The PDK used here is ASAP7 with modified .lib files: the timing, capacitance and power values were changed, while the .lef, .gds and wire RC files are unchanged. All results below are for the modified .lib, and differ from what the original PDK gives.

--- config.mk ---
export PLATFORM = asap7
export DESIGN_NAME = non_ov_n
export DESIGN_NICKNAME = d
export VERILOG_FILES = /design/src/rtl/non_ov_n.sv
export SDC_FILE = /design/constraint.sdc
export NUM_CORES = 1
export LEC_CHECK = 0
export BUFFER_PORTS_ARGS = -buffer_cell BUFx4_ASAP7_75t_R
export CAP_MARGIN = 25
export CORE_ASPECT_RATIO = 0.9
export CORE_MARGIN = 1.5
export CORE_UTILIZATION = 40
export CORNER = WC
export CTS_CLUSTER_SIZE = 20
export DETAILED_ROUTE_END_ITERATION = 10
export PLACE_DENSITY_LB_ADDON = 0.3
export SLEW_MARGIN = 10
export SYNTH_ARGS = -nofsm -noshare
export SYNTH_HDL_FRONTEND = slang
export SYNTH_SLANG_ARGS = --single-unit
export TNS_END_PERCENT = 20
export WC_NLDM_LIB_FILES = /design/modified/asap7sc7p5t_AO_RVT_SS_nldm_211120.lib /design/modified/asap7sc7p5t_INVBUF_RVT_SS_nldm_220122.lib /design/modified/asap7sc7p5t_OA_RVT_SS_nldm_211120.lib /design/modified/asap7sc7p5t_SIMPLE_RVT_SS_nldm_211120.lib /design/modified/asap7sc7p5t_SEQ_RVT_SS_nldm_220123.lib
--- constraint.sdc ---
# times in ps, capacitances in fF
create_clock -name clk -period 1010 [get_ports clk]
set_input_delay 50.5 -clock clk [delete_from_list [all_inputs] [get_ports clk]]
set_output_delay 50.5 -clock clk [all_outputs]
set_load 10 [all_outputs]
--- src/rtl/non_ov_n.sv ---
// non_ov_n: PHASES-way non-overlapping one-hot phase generator.
//
// Every transition (rise or fall) of the synchronised reference advances the
// active phase modulo PHASES. Between two phases all outputs are held low for
// exactly DEAD clk cycles. A new edge arriving during the gap restarts it.
//
// Ports:
//   clk     system clock, all logic on posedge
//   reset   synchronous, active-high reset
//   ref_in  reference input, asynchronous to clk (named ref_in because "ref"
//           is a SystemVerilog keyword)
//   en      level-sensitive enable; low forces IDLE and holds idx
//   ph      registered one-hot phase outputs (at most one bit high)
//   dead    registered, high while in the dead-time state
//   idx     registered index of the current or next phase, zero-extended
//   drop    (NON_OV_N_MIN_ON_EN only) sticky flag: an edge was discarded
//
// Optional feature, macro NON_OV_N_MIN_ON_EN: every phase stays high for at
// least MIN_ON cycles. One edge arriving early is held pending and acted on
// when the minimum on-time expires; further early edges are discarded and
// set drop.
module non_ov_n #(
    parameter int unsigned PHASES      = 2,
    parameter int unsigned DEAD        = 2,
    parameter int unsigned SYNC_STAGES = 2
`ifdef NON_OV_N_MIN_ON_EN
    ,
    parameter int unsigned MIN_ON      = 4
`endif
) (
    input  logic              clk,
    input  logic              reset,
    input  logic              ref_in,
    input  logic              en,
    output logic [PHASES-1:0] ph,
    output logic              dead,
    output logic [2:0]        idx
`ifdef NON_OV_N_MIN_ON_EN
    ,
    output logic              drop
`endif
);

    typedef enum logic [1:0] {StIdle, StDead, StOn} state_e;

    localparam logic [2:0]        IdxLast = 3'(PHASES - 1);
    localparam logic [3:0]        CntLoad = 4'(DEAD - 1);
    localparam logic [PHASES-1:0] PhOne   = {{(PHASES - 1){1'b0}}, 1'b1};

    state_e                  state_q, state_d;
    logic [SYNC_STAGES-1:0]  sync_q;
    logic                    ref_d_q;
    logic                    ref_s;
    logic                    edge_det;
    logic [3:0]              cnt_q, cnt_d;
    logic [2:0]              idx_q, idx_d, idx_nxt;
    logic [PHASES-1:0]       ph_q, ph_d;
    logic                    dead_q, dead_d;

`ifdef NON_OV_N_MIN_ON_EN
    localparam logic [5:0] OnLoad = 6'(MIN_ON - 1);

    logic [5:0] on_cnt_q, on_cnt_d;
    logic       pend_q, pend_d;
    logic       drop_q, drop_d;
`endif

    assign ref_s    = sync_q[SYNC_STAGES-1];
    assign edge_det = ref_s ^ ref_d_q;
    assign idx_nxt  = (idx_q == IdxLast) ? 3'd0 : idx_q + 3'd1;

    always_comb begin
        state_d = state_q;
        cnt_d   = cnt_q;
        idx_d   = idx_q;
`ifdef NON_OV_N_MIN_ON_EN
        on_cnt_d = on_cnt_q;
        pend_d   = pend_q;
        drop_d   = drop_q;
`endif
        if (!en) begin
            // idx is held so re-enabling resumes at the following phase
            state_d = StIdle;
`ifdef NON_OV_N_MIN_ON_EN
            pend_d  = 1'b0;
`endif
        end else begin
            unique case (state_q)
                StIdle: begin
                    if (edge_det) begin
                        idx_d   = idx_nxt;
                        cnt_d   = CntLoad;
                        state_d = StDead;
                    end
                end
                StDead: begin
                    if (edge_det) begin
                        // a fresh edge always restarts the full gap
                        idx_d = idx_nxt;
                        cnt_d = CntLoad;
                    end else if (cnt_q == 4'd0) begin
                        state_d = StOn;
`ifdef NON_OV_N_MIN_ON_EN
                        on_cnt_d = OnLoad;
`endif
                    end else begin
                        cnt_d = cnt_q - 4'd1;
                    end
                end
                StOn: begin
`ifdef NON_OV_N_MIN_ON_EN
                    if (on_cnt_q != 6'd0) begin
                        on_cnt_d = on_cnt_q - 6'd1;
                        if (edge_det) begin
                            if (pend_q) drop_d = 1'b1;
                            else        pend_d = 1'b1;
                        end
                    end else if (edge_det || pend_q) begin
                        // an edge on top of a pending one is the surplus one
                        if (edge_det && pend_q) drop_d = 1'b1;
                        pend_d  = 1'b0;
                        idx_d   = idx_nxt;
                        cnt_d   = CntLoad;
                        state_d = StDead;
                    end
`else
                    if (edge_det) begin
                        idx_d   = idx_nxt;
                        cnt_d   = CntLoad;
                        state_d = StDead;
                    end
`endif
                end
                default: state_d = StIdle;
            endcase
        end

        // outputs are registered from the next state so ph drops on the edge
        ph_d   = (state_d == StOn) ? (PhOne << idx_d) : '0;
        dead_d = (state_d == StDead);
    end

    always_ff @(posedge clk) begin
        if (reset) begin
            sync_q   <= '0;
            ref_d_q  <= 1'b0;
            state_q  <= StIdle;
            cnt_q    <= 4'd0;
            idx_q    <= IdxLast;
            ph_q     <= '0;
            dead_q   <= 1'b0;
`ifdef NON_OV_N_MIN_ON_EN
            on_cnt_q <= 6'd0;
            pend_q   <= 1'b0;
            drop_q   <= 1'b0;
`endif
        end else begin
            sync_q[0] <= ref_in;
            for (int i = 1; i < int'(SYNC_STAGES); i++) begin
                sync_q[i] <= sync_q[i-1];
            end
            ref_d_q  <= ref_s;
            state_q  <= state_d;
            cnt_q    <= cnt_d;
            idx_q    <= idx_d;
            ph_q     <= ph_d;
            dead_q   <= dead_d;
`ifdef NON_OV_N_MIN_ON_EN
            on_cnt_q <= on_cnt_d;
            pend_q   <= pend_d;
            drop_q   <= drop_d;
`endif
        end
    end

    assign ph   = ph_q;
    assign dead = dead_q;
    assign idx  = idx_q;
`ifdef NON_OV_N_MIN_ON_EN
    assign drop = drop_q;
`endif

endmodule

--- asap7_excerpts/config.mk ---
# From asap7/config.mk (excerpt)
# A value set with ?= is a default, which the design's own settings replace.
export DONT_USE_CELLS          = *x1p*_ASAP7* *xp*_ASAP7*
export DONT_USE_CELLS          += SDF* ICG*
export IO_PLACER_H             ?= M4
export IO_PLACER_V             ?= M5
export MIN_ROUTING_LAYER       ?= M2
export MIN_CLK_ROUTING_LAYER   ?= M4
export MAX_ROUTING_LAYER       ?= M7
--- asap7_excerpts/tech.lef ---
# From asap7/lef/asap7_tech_1x_201209.lef (excerpt)
LAYER M1
  TYPE ROUTING ;
  DIRECTION VERTICAL ;
  PITCH 0.036 ;
  WIDTH 0.018 ;
END M1
LAYER M2
  TYPE ROUTING ;
  DIRECTION HORIZONTAL ;
  WIDTH 0.018 ;
  PITCH 0.045 0.036 ;
END M2
LAYER M3
  TYPE ROUTING ;
  DIRECTION VERTICAL ;
  PITCH 0.036 ;
  WIDTH 0.018 ;
END M3
LAYER M4
  TYPE ROUTING ;
  DIRECTION HORIZONTAL ;
  PITCH 0.048 ;
  WIDTH 0.024 ;
END M4
LAYER M5
  TYPE ROUTING ;
  DIRECTION VERTICAL ;
  PITCH 0.048 ;
  WIDTH 0.024 ;
END M5
LAYER M6
  TYPE ROUTING ;
  DIRECTION HORIZONTAL ;
  PITCH 0.064 ;
  WIDTH 0.032 ;
END M6
LAYER M7
  TYPE ROUTING ;
  DIRECTION VERTICAL ;
  PITCH 0.064 ;
  WIDTH 0.032 ;
  TYPE ROUTING ;
  DIRECTION VERTICAL ;
END M7
# From asap7/lef/asap7sc7p5t_28_R_1x_220121a.lef (excerpt)
SITE asap7sc7p5t
  CLASS CORE ;
  SIZE 0.054 BY 0.270 ;
END asap7sc7p5t
--- asap7_excerpts/setRC.tcl ---
# From asap7/setRC.tcl (excerpt)
# Resistance in kohm and capacitance in fF, per um of wire. Final timing uses extracted values instead.
set_layer_rc -layer M2 -resistance 4.62311E-02 -capacitance 1.84542E-01
set_layer_rc -layer M3 -resistance 3.63251E-02 -capacitance 1.53955E-01
set_layer_rc -layer M4 -resistance 2.03083E-02 -capacitance 1.89434E-01
set_layer_rc -layer M5 -resistance 1.93005E-02 -capacitance 1.71593E-01
set_layer_rc -layer M6 -resistance 1.18619E-02 -capacitance 1.76146E-01
set_layer_rc -layer M7 -resistance 1.25311E-02 -capacitance 1.47030E-01
set_wire_rc -signal -resistance 3.23151E-02 -capacitance 1.73323E-01
set_wire_rc -clock -resistance 5.13971E-02 -capacitance 1.44549E-01
--- asap7_excerpts/modified/cells.lib ---
/* Modified .lib (not the original ASAP7 values) */
/* An excerpt, not the whole library; the values are the modified ones that the flow read. Cells:
   for some kinds of gate, the type with the most instances after synthesis. Some cells of the worst
   setup path after layout are included. Delay tables are given for some arcs of that path, cut to
   the rows and columns near its slews and loads. Where several tables fit an arc's edges, the
   slowest sets its delay; tables that set no delay on this path are left out. Further tables are
   examples, with their first few index points only. Units and nominal conditions, the same in each
   file, are given once. Other cells, attributes and tables are omitted. */
/* /design/modified/asap7sc7p5t_AO_RVT_SS_nldm_211120.lib (modified) */
library (asap7sc7p5t_AO_RVT_SS_nldm_211120) {
  delay_model : table_lookup;
  capacitive_load_unit (1,ff);
  leakage_power_unit : "1pW";
  time_unit : "1ps";
  voltage_unit : "1V";
  input_threshold_pct_fall : 50;
  input_threshold_pct_rise : 50;
  nom_voltage : 0.63;
  output_threshold_pct_fall : 50;
  output_threshold_pct_rise : 50;
  slew_lower_threshold_pct_fall : 10;
  slew_lower_threshold_pct_rise : 10;
  slew_upper_threshold_pct_fall : 90;
  slew_upper_threshold_pct_rise : 90;
  lu_table_template (delay_template_7x7_x1) {
    variable_1 : input_net_transition;
    variable_2 : total_output_net_capacitance;
  }
  power_lut_template (power_template_7x7_x1) {
    variable_1 : input_transition_time;
    variable_2 : total_output_net_capacitance;
  }
  cell (AOI21x1_ASAP7_75t_R) {
    area : 0.11664;
    leakage_power () {
      value : 1537.45;
    }
    pin (Y) {
      direction : output;
      function : "(!A1 * !B) + (!A2 * !B)";
      timing () {
        related_pin : "A1";
        timing_sense : negative_unate;
        timing_type : combinational;
        cell_rise (delay_template_7x7_x1) {
          index_1 ("5, 10, 20");
          index_2 ("0.36, 0.72, 1.44");
          values ( \
            "10.9605, 13.1975, 17.5046", \
            "12.0424, 14.2956, 18.6651", \
            "14.0899, 16.4532, 20.8456" \
          );
        }
      }
      internal_power () {
        related_pin : "B";
        when : "(!A1 * !A2)";
        rise_power (power_template_7x7_x1) {
          index_1 ("5, 10");
          index_2 ("0.36, 0.72");
          values ( \
            "0.180587, 0.182798", \
            "0.177475, 0.178647" \
          );
        }
      }
    }
    pin (A1) {
      direction : input;
      capacitance : 1.08092;
      rise_capacitance : 1.07185;
      fall_capacitance : 1.08092;
    }
    pin (A2) {
      direction : input;
      capacitance : 0.92962;
      rise_capacitance : 0.92962;
      fall_capacitance : 0.927258;
    }
    pin (B) {
      direction : input;
      capacitance : 1.11967;
      rise_capacitance : 1.11967;
      fall_capacitance : 1.11745;
    }
  }
}
/* /design/modified/asap7sc7p5t_INVBUF_RVT_SS_nldm_220122.lib (modified) */
library (asap7sc7p5t_INVBUF_RVT_SS_nldm_211120) {
  lu_table_template (delay_template_7x7_x1) {
    variable_1 : input_net_transition;
    variable_2 : total_output_net_capacitance;
  }
  cell (BUFx6f_ASAP7_75t_R) {
    area : 0.1458;
    leakage_power () {
      value : 5601.13;
    }
    pin (Y) {
      direction : output;
      function : "A";
      timing () {
        related_pin : "A";
        timing_sense : positive_unate;
        timing_type : combinational;
        cell_rise (delay_template_7x7_x1) {
          index_1 ("5, 10, 20");
          index_2 ("2.88, 5.76, 11.52");
          values ( \
            "17.4535, 20.6731, 26.3855", \
            "19.0701, 22.3445, 28.0093", \
            "22.1768, 25.3695, 31.0336" \
          );
        }
      }
    }
    pin (A) {
      direction : input;
      capacitance : 1.09686;
      rise_capacitance : 1.09686;
      fall_capacitance : 1.09566;
    }
  }
  cell (INVx1_ASAP7_75t_R) {
    area : 0.04374;
    leakage_power () {
      value : 883.947;
    }
    pin (Y) {
      direction : output;
      function : "!A";
      timing () {
        related_pin : "A";
        timing_sense : negative_unate;
        timing_type : combinational;
        cell_rise (delay_template_7x7_x1) {
          index_1 ("5, 10");
          index_2 ("0.72, 1.44, 2.88");
          values ( \
            "11.3271, 16.6706, 27.2217", \
            "13.3443, 18.7246, 29.2879" \
          );
        }
      }
    }
    pin (A) {
      direction : input;
      capacitance : 0.538252;
      rise_capacitance : 0.538252;
      fall_capacitance : 0.537644;
    }
  }
}
/* /design/modified/asap7sc7p5t_OA_RVT_SS_nldm_211120.lib (modified) */
library (asap7sc7p5t_OA_RVT_SS_nldm_211120) {
  lu_table_template (delay_template_7x7_x1) {
    variable_1 : input_net_transition;
    variable_2 : total_output_net_capacitance;
  }
  cell (OAI21x1_ASAP7_75t_R) {
    area : 0.11664;
    leakage_power () {
      value : 1489.18;
    }
    pin (Y) {
      direction : output;
      function : "(!A1 * !A2) + (!B)";
      timing () {
        related_pin : "A1";
        timing_sense : negative_unate;
        timing_type : combinational;
        cell_fall (delay_template_7x7_x1) {
          index_1 ("80, 160");
          index_2 ("2.88, 5.76, 11.52");
          values ( \
            "32.8904, 45.9382, 68.8662", \
            "43.083, 59.6475, 86.1083" \
          );
        }
      }
    }
    pin (A1) {
      direction : input;
      capacitance : 1.07965;
      rise_capacitance : 1.07965;
      fall_capacitance : 1.0694;
    }
    pin (A2) {
      direction : input;
      capacitance : 0.918085;
      rise_capacitance : 0.918085;
      fall_capacitance : 0.916124;
    }
    pin (B) {
      direction : input;
      capacitance : 1.22594;
      rise_capacitance : 1.22497;
      fall_capacitance : 1.22594;
    }
  }
}
/* /design/modified/asap7sc7p5t_SIMPLE_RVT_SS_nldm_211120.lib (modified) */
library (asap7sc7p5t_SIMPLE_RVT_SS_nldm_211120) {
  lu_table_template (delay_template_7x7_x1) {
    variable_1 : input_net_transition;
    variable_2 : total_output_net_capacitance;
  }
  power_lut_template (power_template_7x7_x1) {
    variable_1 : input_transition_time;
    variable_2 : total_output_net_capacitance;
  }
  cell (AND2x2_ASAP7_75t_R) {
    area : 0.08748;
    leakage_power () {
      value : 1603.51;
    }
    pin (Y) {
      direction : output;
      function : "(A * B)";
      timing () {
        related_pin : "B";
        timing_sense : positive_unate;
        timing_type : combinational;
        cell_rise (delay_template_7x7_x1) {
          index_1 ("5, 10, 20");
          index_2 ("1.44, 2.88, 5.76");
          values ( \
            "33.8765, 40.7545, 52.8695", \
            "35.8671, 42.7424, 54.8184", \
            "39.7635, 46.62, 58.7382" \
          );
        }
      }
    }
    pin (A) {
      direction : input;
      capacitance : 0.429596;
      rise_capacitance : 0.429596;
      fall_capacitance : 0.419668;
    }
    pin (B) {
      direction : input;
      capacitance : 0.470772;
      rise_capacitance : 0.470292;
      fall_capacitance : 0.470772;
    }
  }
  cell (NAND2x1_ASAP7_75t_R) {
    area : 0.08748;
    leakage_power () {
      value : 1040.3;
    }
    pin (Y) {
      direction : output;
      function : "(!A) + (!B)";
      timing () {
        related_pin : "A";
        timing_sense : negative_unate;
        timing_type : combinational;
        cell_rise (delay_template_7x7_x1) {
          index_1 ("5, 10");
          index_2 ("0.72, 1.44, 2.88");
          values ( \
            "13.5866, 17.8947, 26.3294", \
            "15.079, 19.4241, 27.8938" \
          );
        }
      }
    }
    pin (A) {
      direction : input;
      capacitance : 0.841658;
      rise_capacitance : 0.841658;
      fall_capacitance : 0.812102;
    }
    pin (B) {
      direction : input;
      capacitance : 0.841244;
      rise_capacitance : 0.84116;
      fall_capacitance : 0.841244;
    }
  }
  cell (NOR2x1_ASAP7_75t_R) {
    area : 0.08748;
    leakage_power () {
      value : 1325.48;
    }
    pin (Y) {
      direction : output;
      function : "(!A * !B)";
      timing () {
        related_pin : "A";
        timing_sense : negative_unate;
        timing_type : combinational;
        cell_rise (delay_template_7x7_x1) {
          index_1 ("5, 10");
          index_2 ("0.72, 1.44");
          values ( \
            "12.6897, 16.9213", \
            "14.1749, 18.4379" \
          );
        }
      }
    }
    pin (A) {
      direction : input;
      capacitance : 1.02482;
      rise_capacitance : 0.99527;
      fall_capacitance : 1.02482;
    }
    pin (B) {
      direction : input;
      capacitance : 1.04166;
      rise_capacitance : 1.04166;
      fall_capacitance : 1.03978;
    }
  }
  cell (OR4x1_ASAP7_75t_R) {
    area : 0.10206;
    leakage_power () {
      value : 950.314;
    }
    pin (Y) {
      direction : output;
      function : "(A) + (B) + (C) + (D)";
      timing () {
        related_pin : "D";
        timing_sense : positive_unate;
        timing_type : combinational;
        cell_fall (delay_template_7x7_x1) {
          index_1 ("40, 80");
          index_2 ("1.44, 2.88");
          values ( \
            "90.6744, 103.889", \
            "97.9615, 111.224" \
          );
        }
      }
      internal_power () {
        related_pin : "D";
        rise_power (power_template_7x7_x1) {
          index_1 ("5, 10, 20");
          index_2 ("0.72, 1.44");
          values ( \
            "0.0971986, 0.100574", \
            "0.0950167, 0.0983154", \
            "0.0908614, 0.0931415" \
          );
        }
      }
    }
    pin (A) {
      direction : input;
      capacitance : 0.531828;
      rise_capacitance : 0.531828;
      fall_capacitance : 0.529123;
    }
    pin (B) {
      direction : input;
      capacitance : 0.489485;
      rise_capacitance : 0.483342;
      fall_capacitance : 0.489485;
    }
    pin (C) {
      direction : input;
      capacitance : 0.485619;
      rise_capacitance : 0.478029;
      fall_capacitance : 0.485619;
    }
    pin (D) {
      direction : input;
      capacitance : 0.503948;
      rise_capacitance : 0.494679;
      fall_capacitance : 0.503948;
    }
  }
  cell (XNOR2x2_ASAP7_75t_R) {
    area : 0.16038;
    leakage_power () {
      value : 2197.57;
    }
    pin (Y) {
      direction : output;
      function : "(A * B) + (!A * !B)";
      timing () {
        related_pin : "B";
        timing_sense : negative_unate;
        timing_type : combinational;
        when : "!A";
        cell_rise (delay_template_7x7_x1) {
          index_1 ("40, 80");
          index_2 ("1.44, 2.88, 5.76");
          values ( \
            "47.1648, 51.8792, 60.6778", \
            "54.1912, 58.8923, 67.5626" \
          );
        }
      }
    }
    pin (A) {
      direction : input;
      capacitance : 1.08263;
      rise_capacitance : 1.08165;
      fall_capacitance : 1.08263;
    }
    pin (B) {
      direction : input;
      capacitance : 1.03055;
      rise_capacitance : 1.03055;
      fall_capacitance : 0.928378;
    }
  }
}
/* /design/modified/asap7sc7p5t_SEQ_RVT_SS_nldm_220123.lib (modified) */
library (asap7sc7p5t_SEQ_RVT_SS_nldm_220123) {
  lu_table_template (delay_template_7x7) {
    variable_1 : input_net_transition;
    variable_2 : total_output_net_capacitance;
  }
  power_lut_template (passive_power_template_7x1) {
    variable_1 : input_transition_time;
  }
  cell (DFFHQNx1_ASAP7_75t_R) {
    area : 0.2916;
    leakage_power () {
      value : 4029.75;
    }
    pin (QN) {
      direction : output;
      function : "IQN";
      timing () {
        related_pin : "CLK";
        timing_sense : non_unate;
        timing_type : rising_edge;
        cell_rise (delay_template_7x7) {
          index_1 ("20, 40");
          index_2 ("2.88, 5.76, 11.52");
          values ( \
            "106.813, 130.674, 173.608", \
            "114.495, 138.352, 181.29" \
          );
        }
      }
    }
    pin (CLK) {
      direction : input;
      capacitance : 0.527033;
      rise_capacitance : 0.526949;
      fall_capacitance : 0.527033;
      internal_power () {
        when : "(!D * !QN)";
        fall_power (passive_power_template_7x1) {
          index_1 ("5, 10");
          values ( \
            "0.383607, 0.381819" \
          );
        }
      }
    }
    pin (D) {
      direction : input;
      capacitance : 0.619177;
      rise_capacitance : 0.619177;
      fall_capacitance : 0.612015;
    }
    ff (IQN,IQNN) {
      clocked_on : "CLK";
      next_state : "!D";
    }
  }
}
Results with the modified .lib:
== After elaboration in Yosys (flattened, before gate mapping) ==
Cells that the tools add are included.

* Bitwise gates (word level): 2
* $add $sub $neg: 2
* Equal/unequal tests: 7
* Multiplexer cells: 13
* Shift-type cells: 1
* Reductions and logical operators: 7

{| class="wikitable"
|+ Operators with widths
! cell !! number
|-
| two-way mux 3 bit || 4
|-
| two-way mux 4 bit || 3
|-
| two-way mux 2 bit || 4
|-
| case mux 4 bit (2 select lines) || 1
|-
| == test 2 x 1 -> 1 bit (second input constant) || 2
|-
| == test 2 bit (second input constant) || 2
|-
| zero test 4 bit || 1
|-
| case mux 2 bit (2 select lines) || 1
|-
| AND reduction 4 bit || 1
|-
| OR reduction 2 bit || 2
|-
| subtractor 4 x 1 -> 4 bit (second input constant) || 1
|-
| adder 3 x 1 -> 3 bit (second input constant) || 1
|-
| == test 3 x 1 -> 1 bit (second input constant) || 1
|-
| inequality test 3 bit (second input constant) || 1
|-
| OR reduction 3 bit || 1
|-
| left shift 1 x 3 -> 2 bit (first input constant) || 1
|-
| zero test 2 bit || 1
|-
| inequality test 2 x 1 -> 1 bit (second input constant) || 1
|-
| nonzero test 2 bit || 1
|-
| inverter 1 bit || 1
|-
| XOR 1 bit || 1
|}

* Register bits: 15
* Input port bits: 4

== Depth between registers and ports, before layout ==
* Word-level depth: 8
* Gate-level depth with buffers: 5

== Worst setup path after synthesis ==
OpenSTA, ideal clock, no wires.

* Path kind: flip-flop to flip-flop
* Start: register, netlist name dead
* End: register ph_q[1], in the netlist ph[1]
* Slack: 638.7 ps
* Cell stages (with the launch flop): 6
* Clock period less this slack: 371.3 ps
* Arrival: 337.5 ps
* Path through: DFFHQNx1 > BUFx4f > INVx2 > AND3x1 > AO21x2 > AND4x2

{| class="wikitable"
|+ RTL lines
! what !! RTL line !! source
|-
| to (signal assigned) || 166 || <nowiki>ph_q <= ph_d;</nowiki>
|-
| to (decl) || 57 || <nowiki>logic [PHASES-1:0] ph_q, ph_d;</nowiki>
|}

== Cells and area after synthesis, for the excerpt's cell types ==
{| class="wikitable"
|+ Cells by type
! cell !! number !! total area (um2)
|-
| DFFHQNx1 || 14 || 4.082
|-
| INVx1 || 10 || 0.437
|-
| AOI21x1 || 5 || 0.583
|-
| OR4x1 || 5 || 0.510
|-
| AND2x2 || 5 || 0.437
|-
| XNOR2x2 || 3 || 0.481
|-
| NOR2x1 || 3 || 0.262
|-
| OAI21x1 || 2 || 0.233
|-
| NAND2x1 || 2 || 0.175
|-
| BUFx6f || 1 || 0.146
|-
| other types (13) || 22 || 2.202
|-
| all cells || 72 || 9.550
|}

== Cell delays on the worst setup path of the routed design ==
Extracted parasitics: loads include the wires, and delays are computed at the effective capacitance, not at the whole load.

* Path kind: flip-flop to flip-flop
* Launch clock arrival: 54.0 ps

{| class="wikitable"
|+ Arcs
! cell !! timing arc !! edges !! input wire delay (ps) !! input slew (ps) !! fanout !! load capacitance (fF) !! arc delay (ps)
|-
| DFFHQNx1 || CLK to QN || rise to rise || 0.0 || 37.1 || 8 || 6.30 || 141.0
|-
| OAI21x1 || A1 to Y || rise to fall || 0.7 || 121.3 || 4 || 3.71 || 42.3
|-
| OR4x1 || D to Y || fall to fall || 0.3 || 51.2 || 2 || 2.02 || 98.0
|-
| XNOR2x2 || B to Y || fall to rise || 0.1 || 49.2 || 1 || 0.55 || 45.9
|-
| AND2x2 || B to Y || rise to rise || 0.0 || 13.1 || 1 || 0.72 || 33.6
|}

* Arrival: 416.0 ps
* Data required time: 1,043.9 ps
* Slack: 628.0 ps

Results with the modified .lib:
==> flow_metrics.py <==
metrics = {
    "timing": {
        "worst_pin_slew_ps": 121,
        "skew_ps": 4.33,
        "min_period_ps": 382,
        "hold_viol": 0,
        "rsz0062_at_grt": "false",
        "layout_setup_ws_ps": 628,
        "tns_ps": 0,
        "maxSlewHeadroom": 0.621,
        "drv_slew": 0,
        "finalSetupViolations": 0,
        "fin_hold_ws_ps": 8.66,
        "finalCritPeriodShare": 0.378,
        "fmax_ghz": 2.62,
    },
    "worst_setup_path": {
        "r2r-start": "dead",
        "cpPeakStageDelay_ps": 141,
        "rr_endpoint": "idx[2]",
        "reg2reg_depth": 4,
        "cpMaxStageDelayCell": "DFFHQNx1",
        "worstSetupStartpointType": "flip-flop",
        "setup.worst_path.end_class": "flip-flop",
        "path_cells": "OAI21x1 -> OR4x1 -> XNOR2x2 -> AND2x2",
        "rrSetupSlack_ps": 628,
        "critPathKind": "reg -> reg",
        "cp.required_ps": 1044,
        "crit_fanout": 8,
        "worstPathArrival_ps": 416,
    },
    "routing": {
        "drt_iter0_markers": 15,
        "drt_first_pass_iters": 2,
        "routed_wirelength_um": 146,
        "drc": 0,
        "viasPerCell": 5.43,
        "wl_per_cell_um": 1.27,
        "vias": 624,
        "ant_nets": 0,
    },
    "synth": {
        "synth.area.top_cells": "DFFHQNx1 43%, AOI21x1 6.1%, OR4x1 5.3%, XNOR2x2 5.0%, AND2x2 4.6%",
        "ys_types": 23,
        "seq_area_frac_synth": 0.427,
        "syn-cell-area_um2": 9.55,
        "syn_inst": 72,
        "ys_ff_latch": 14,
        "yosysWarnings": 1,
        "synth_area_per_cell_um2": 0.133,
        "synth_top_area_cell": "DFFHQNx1",
        "netlist.area_leader.share": 0.427,
        "syn-num-nets": 76,
    },
    "floorplan": {
        "die_area_um2": 62.2,
        "rows": 16,
        "die_h_um": 7.64,
        "core-area_um2": 22.2,
        "die_x_um": 8.15,
        "ios": 10,
        "initial_core_util": 0.431,
    },
    "global_routing": {
        "track_usage": 0.0319,
        "grt_pass1_vias": 584,
        "grt_pass1_wl_um": 247,
        "grt_remaining_overflow": 0,
        "grt_start_max_net_pins": 10,
    },
    "finish": {
        "syn_to_final_growth_pct": 19.5,
        "fillers": 114,
        "final_core_util": 0.515,
        "antenna_cells": 0,
        "layout-drive-gt1-share": 0.337,
        "final_nets": 88,
    },
    "power": {
        "ir_worst_vdd_mv": 0.910,
        "powerDensity_nw_per_um2": 2040,
        "p_leak_nw": 147,
    },
    "hold_path": {
        "whs_endpoint": "cnt_q[2]",
        "min_path_cells": 2,
        "min_from": "reset",
        "hold_path.class": "in -> reg",
    },
    "cts": {
        "clkSinkCount": 14,
        "clockBufferDepth": 2,
        "cts_tree": "done",
        "cts_made_buffers": 3,
        "htree_levels": 1,
        "post-cts-setup-buffer-count": 0,
        "cts_hold_buffers": 0,
        "clk_transition_reported_paths_ps": 37,
        "clock-root-buffer": "BUFx2",
        "worstSkewPairLatency_ps": 54,
        "cts_resized": 0,
    },
    "place": {
        "place.gp.congestion": 0.473,
        "io_buffers": 9,
        "hpwl_um": 112,
        "place_ws_ps": 632,
    },
    "run_status": {
        "status": "completed",
    },
    "flow_run": {
        "cap_violations": 0,
    },
}
-- cells in the mapped netlist --
| cell type | number |
|---|---|
| AND5x1 | 1 |
| AO21x2 | 1 |
| BUFx4f | 1 |
| INVx2 | 2 |
| AND4x2 | 1 |
| OA21x2 | 1 |
| NOR2x1 | 3 |
| DFFHQNx1 | 14 |
| OAI21x1 | 2 |
| AO21x1 | 4 |
| AND3x1 | 4 |
| NAND2x1 | 2 |
| BUFx6f | 1 |
| OA211x2 | 1 |
| INVx1 | 10 |
| AND2x2 | 5 |
| OR4x1 | 5 |
| XNOR2x2 | 3 |
| XNOR2x1 | 1 |
| AOI21x1 | 5 |
| XOR2x2 | 1 |
| AND4x1 | 2 |
| OR3x1 | 2 |
-- power breakdown --
| part | leakage, nW | internal [mW] | switching (mW) |
|---|---|---|---|
| Sequential | 47.1 | 0.0112 | 0.000338 |
| Clock | 3.68 | 0.00365 | 0.00468 |
| Combinational | 95.8 | 0.00151 | 0.00170 |
-- cell type report --
cell class              count  area, um2  share of cell area
multi-input cells          44       4.65               0.407
flip-flops and latches     14       4.08               0.358
well taps                  32      0.933              0.0817
repair buffers              9      0.919              0.0805
inverters                  12      0.554              0.0485
clock buffers               3      0.219              0.0192
clock inverters             1     0.0583             0.00511
-- placed cells by master, fill, tap and decap left out, types with 2 or more instances in the layout --
cell type,n
DFFHQNx1,14
INVx1,10
BUFx4,9
OR4x1,5
AND2x2,5
AOI21x1,5
AND3x1,4
AO21x1,4
INVx2,3
NOR2x1,3
XNOR2x2,3
BUFx2,3
AND4x1,2
OAI21x1,2
OR3x1,2
NAND2x1,2
-- flip-flops by register name, summed over array words and instances (netlist names) --
name / flops
state_q: 1
cnt_q: 4
ref_d_q: 1
sync_q: 2
dead: 1
ph: 2
idx: 3
-- kinds of logic (layout without fill, tap and decap cells) --
| logic type | after synthesis | after routing | synth area share |
|---|---|---|---|
| AO/OA/AOI/OAI | 14 | 14 | 0.156 |
| XOR/XNOR | 5 | 5 | 0.0855 |
| buffers and inverters | 14 | 25 | 0.0855 |
| flip-flops | 14 | 14 | 0.427 |
| AND/OR/NAND/NOR | 25 | 25 | 0.246 |
-- per-stage QoR --
stage	cell area [um2]	total power [mW]	cells
6_report	11.4	0.0233	115
3_5_place_dp	11.1	0.0154	111
5_1_grt	11.4	0.0240	115
4_1_cts	11.4	0.0234	115
2_1_floorplan	9.55	0.0147	72
3_3_place_gp	11.1	0.0153	111
-- routing by layer --
metal	wire length (um)	global-route usage	up-vias	part of all wire
M7	0	0	-	0
M6	0	0	0	0
M5	3	0.0121	0	0.021
M4	14	0.0228	8	0.096
M3	65	0.0537	33	0.45
M2	63	0.0691	321	0.43
M1	-	-	262	-
-- critical path: cells and delay by family, from the launching register on --
kind / cells / cell delay, ps
flip-flops: 1 / 141
AND/OR/NAND/NOR: 2 / 132
XOR/XNOR: 1 / 46
AO/OA/AOI/OAI: 1 / 42
-- worst max-delay path by stage --
stage	end	cells after the start	slack, ps	from
final	idx[2]	4	628	dead
after global routing	idx[2]	4	620	dead
after CTS	ph[1]	4	629	sync_q[1]
after detailed placement	idx[2]	4	632	dead
after global placement	idx[2]	4	638	dead
after floorplan	ph[1]	5	639	dead
Note: power is estimated with default switching activity, not from simulation.
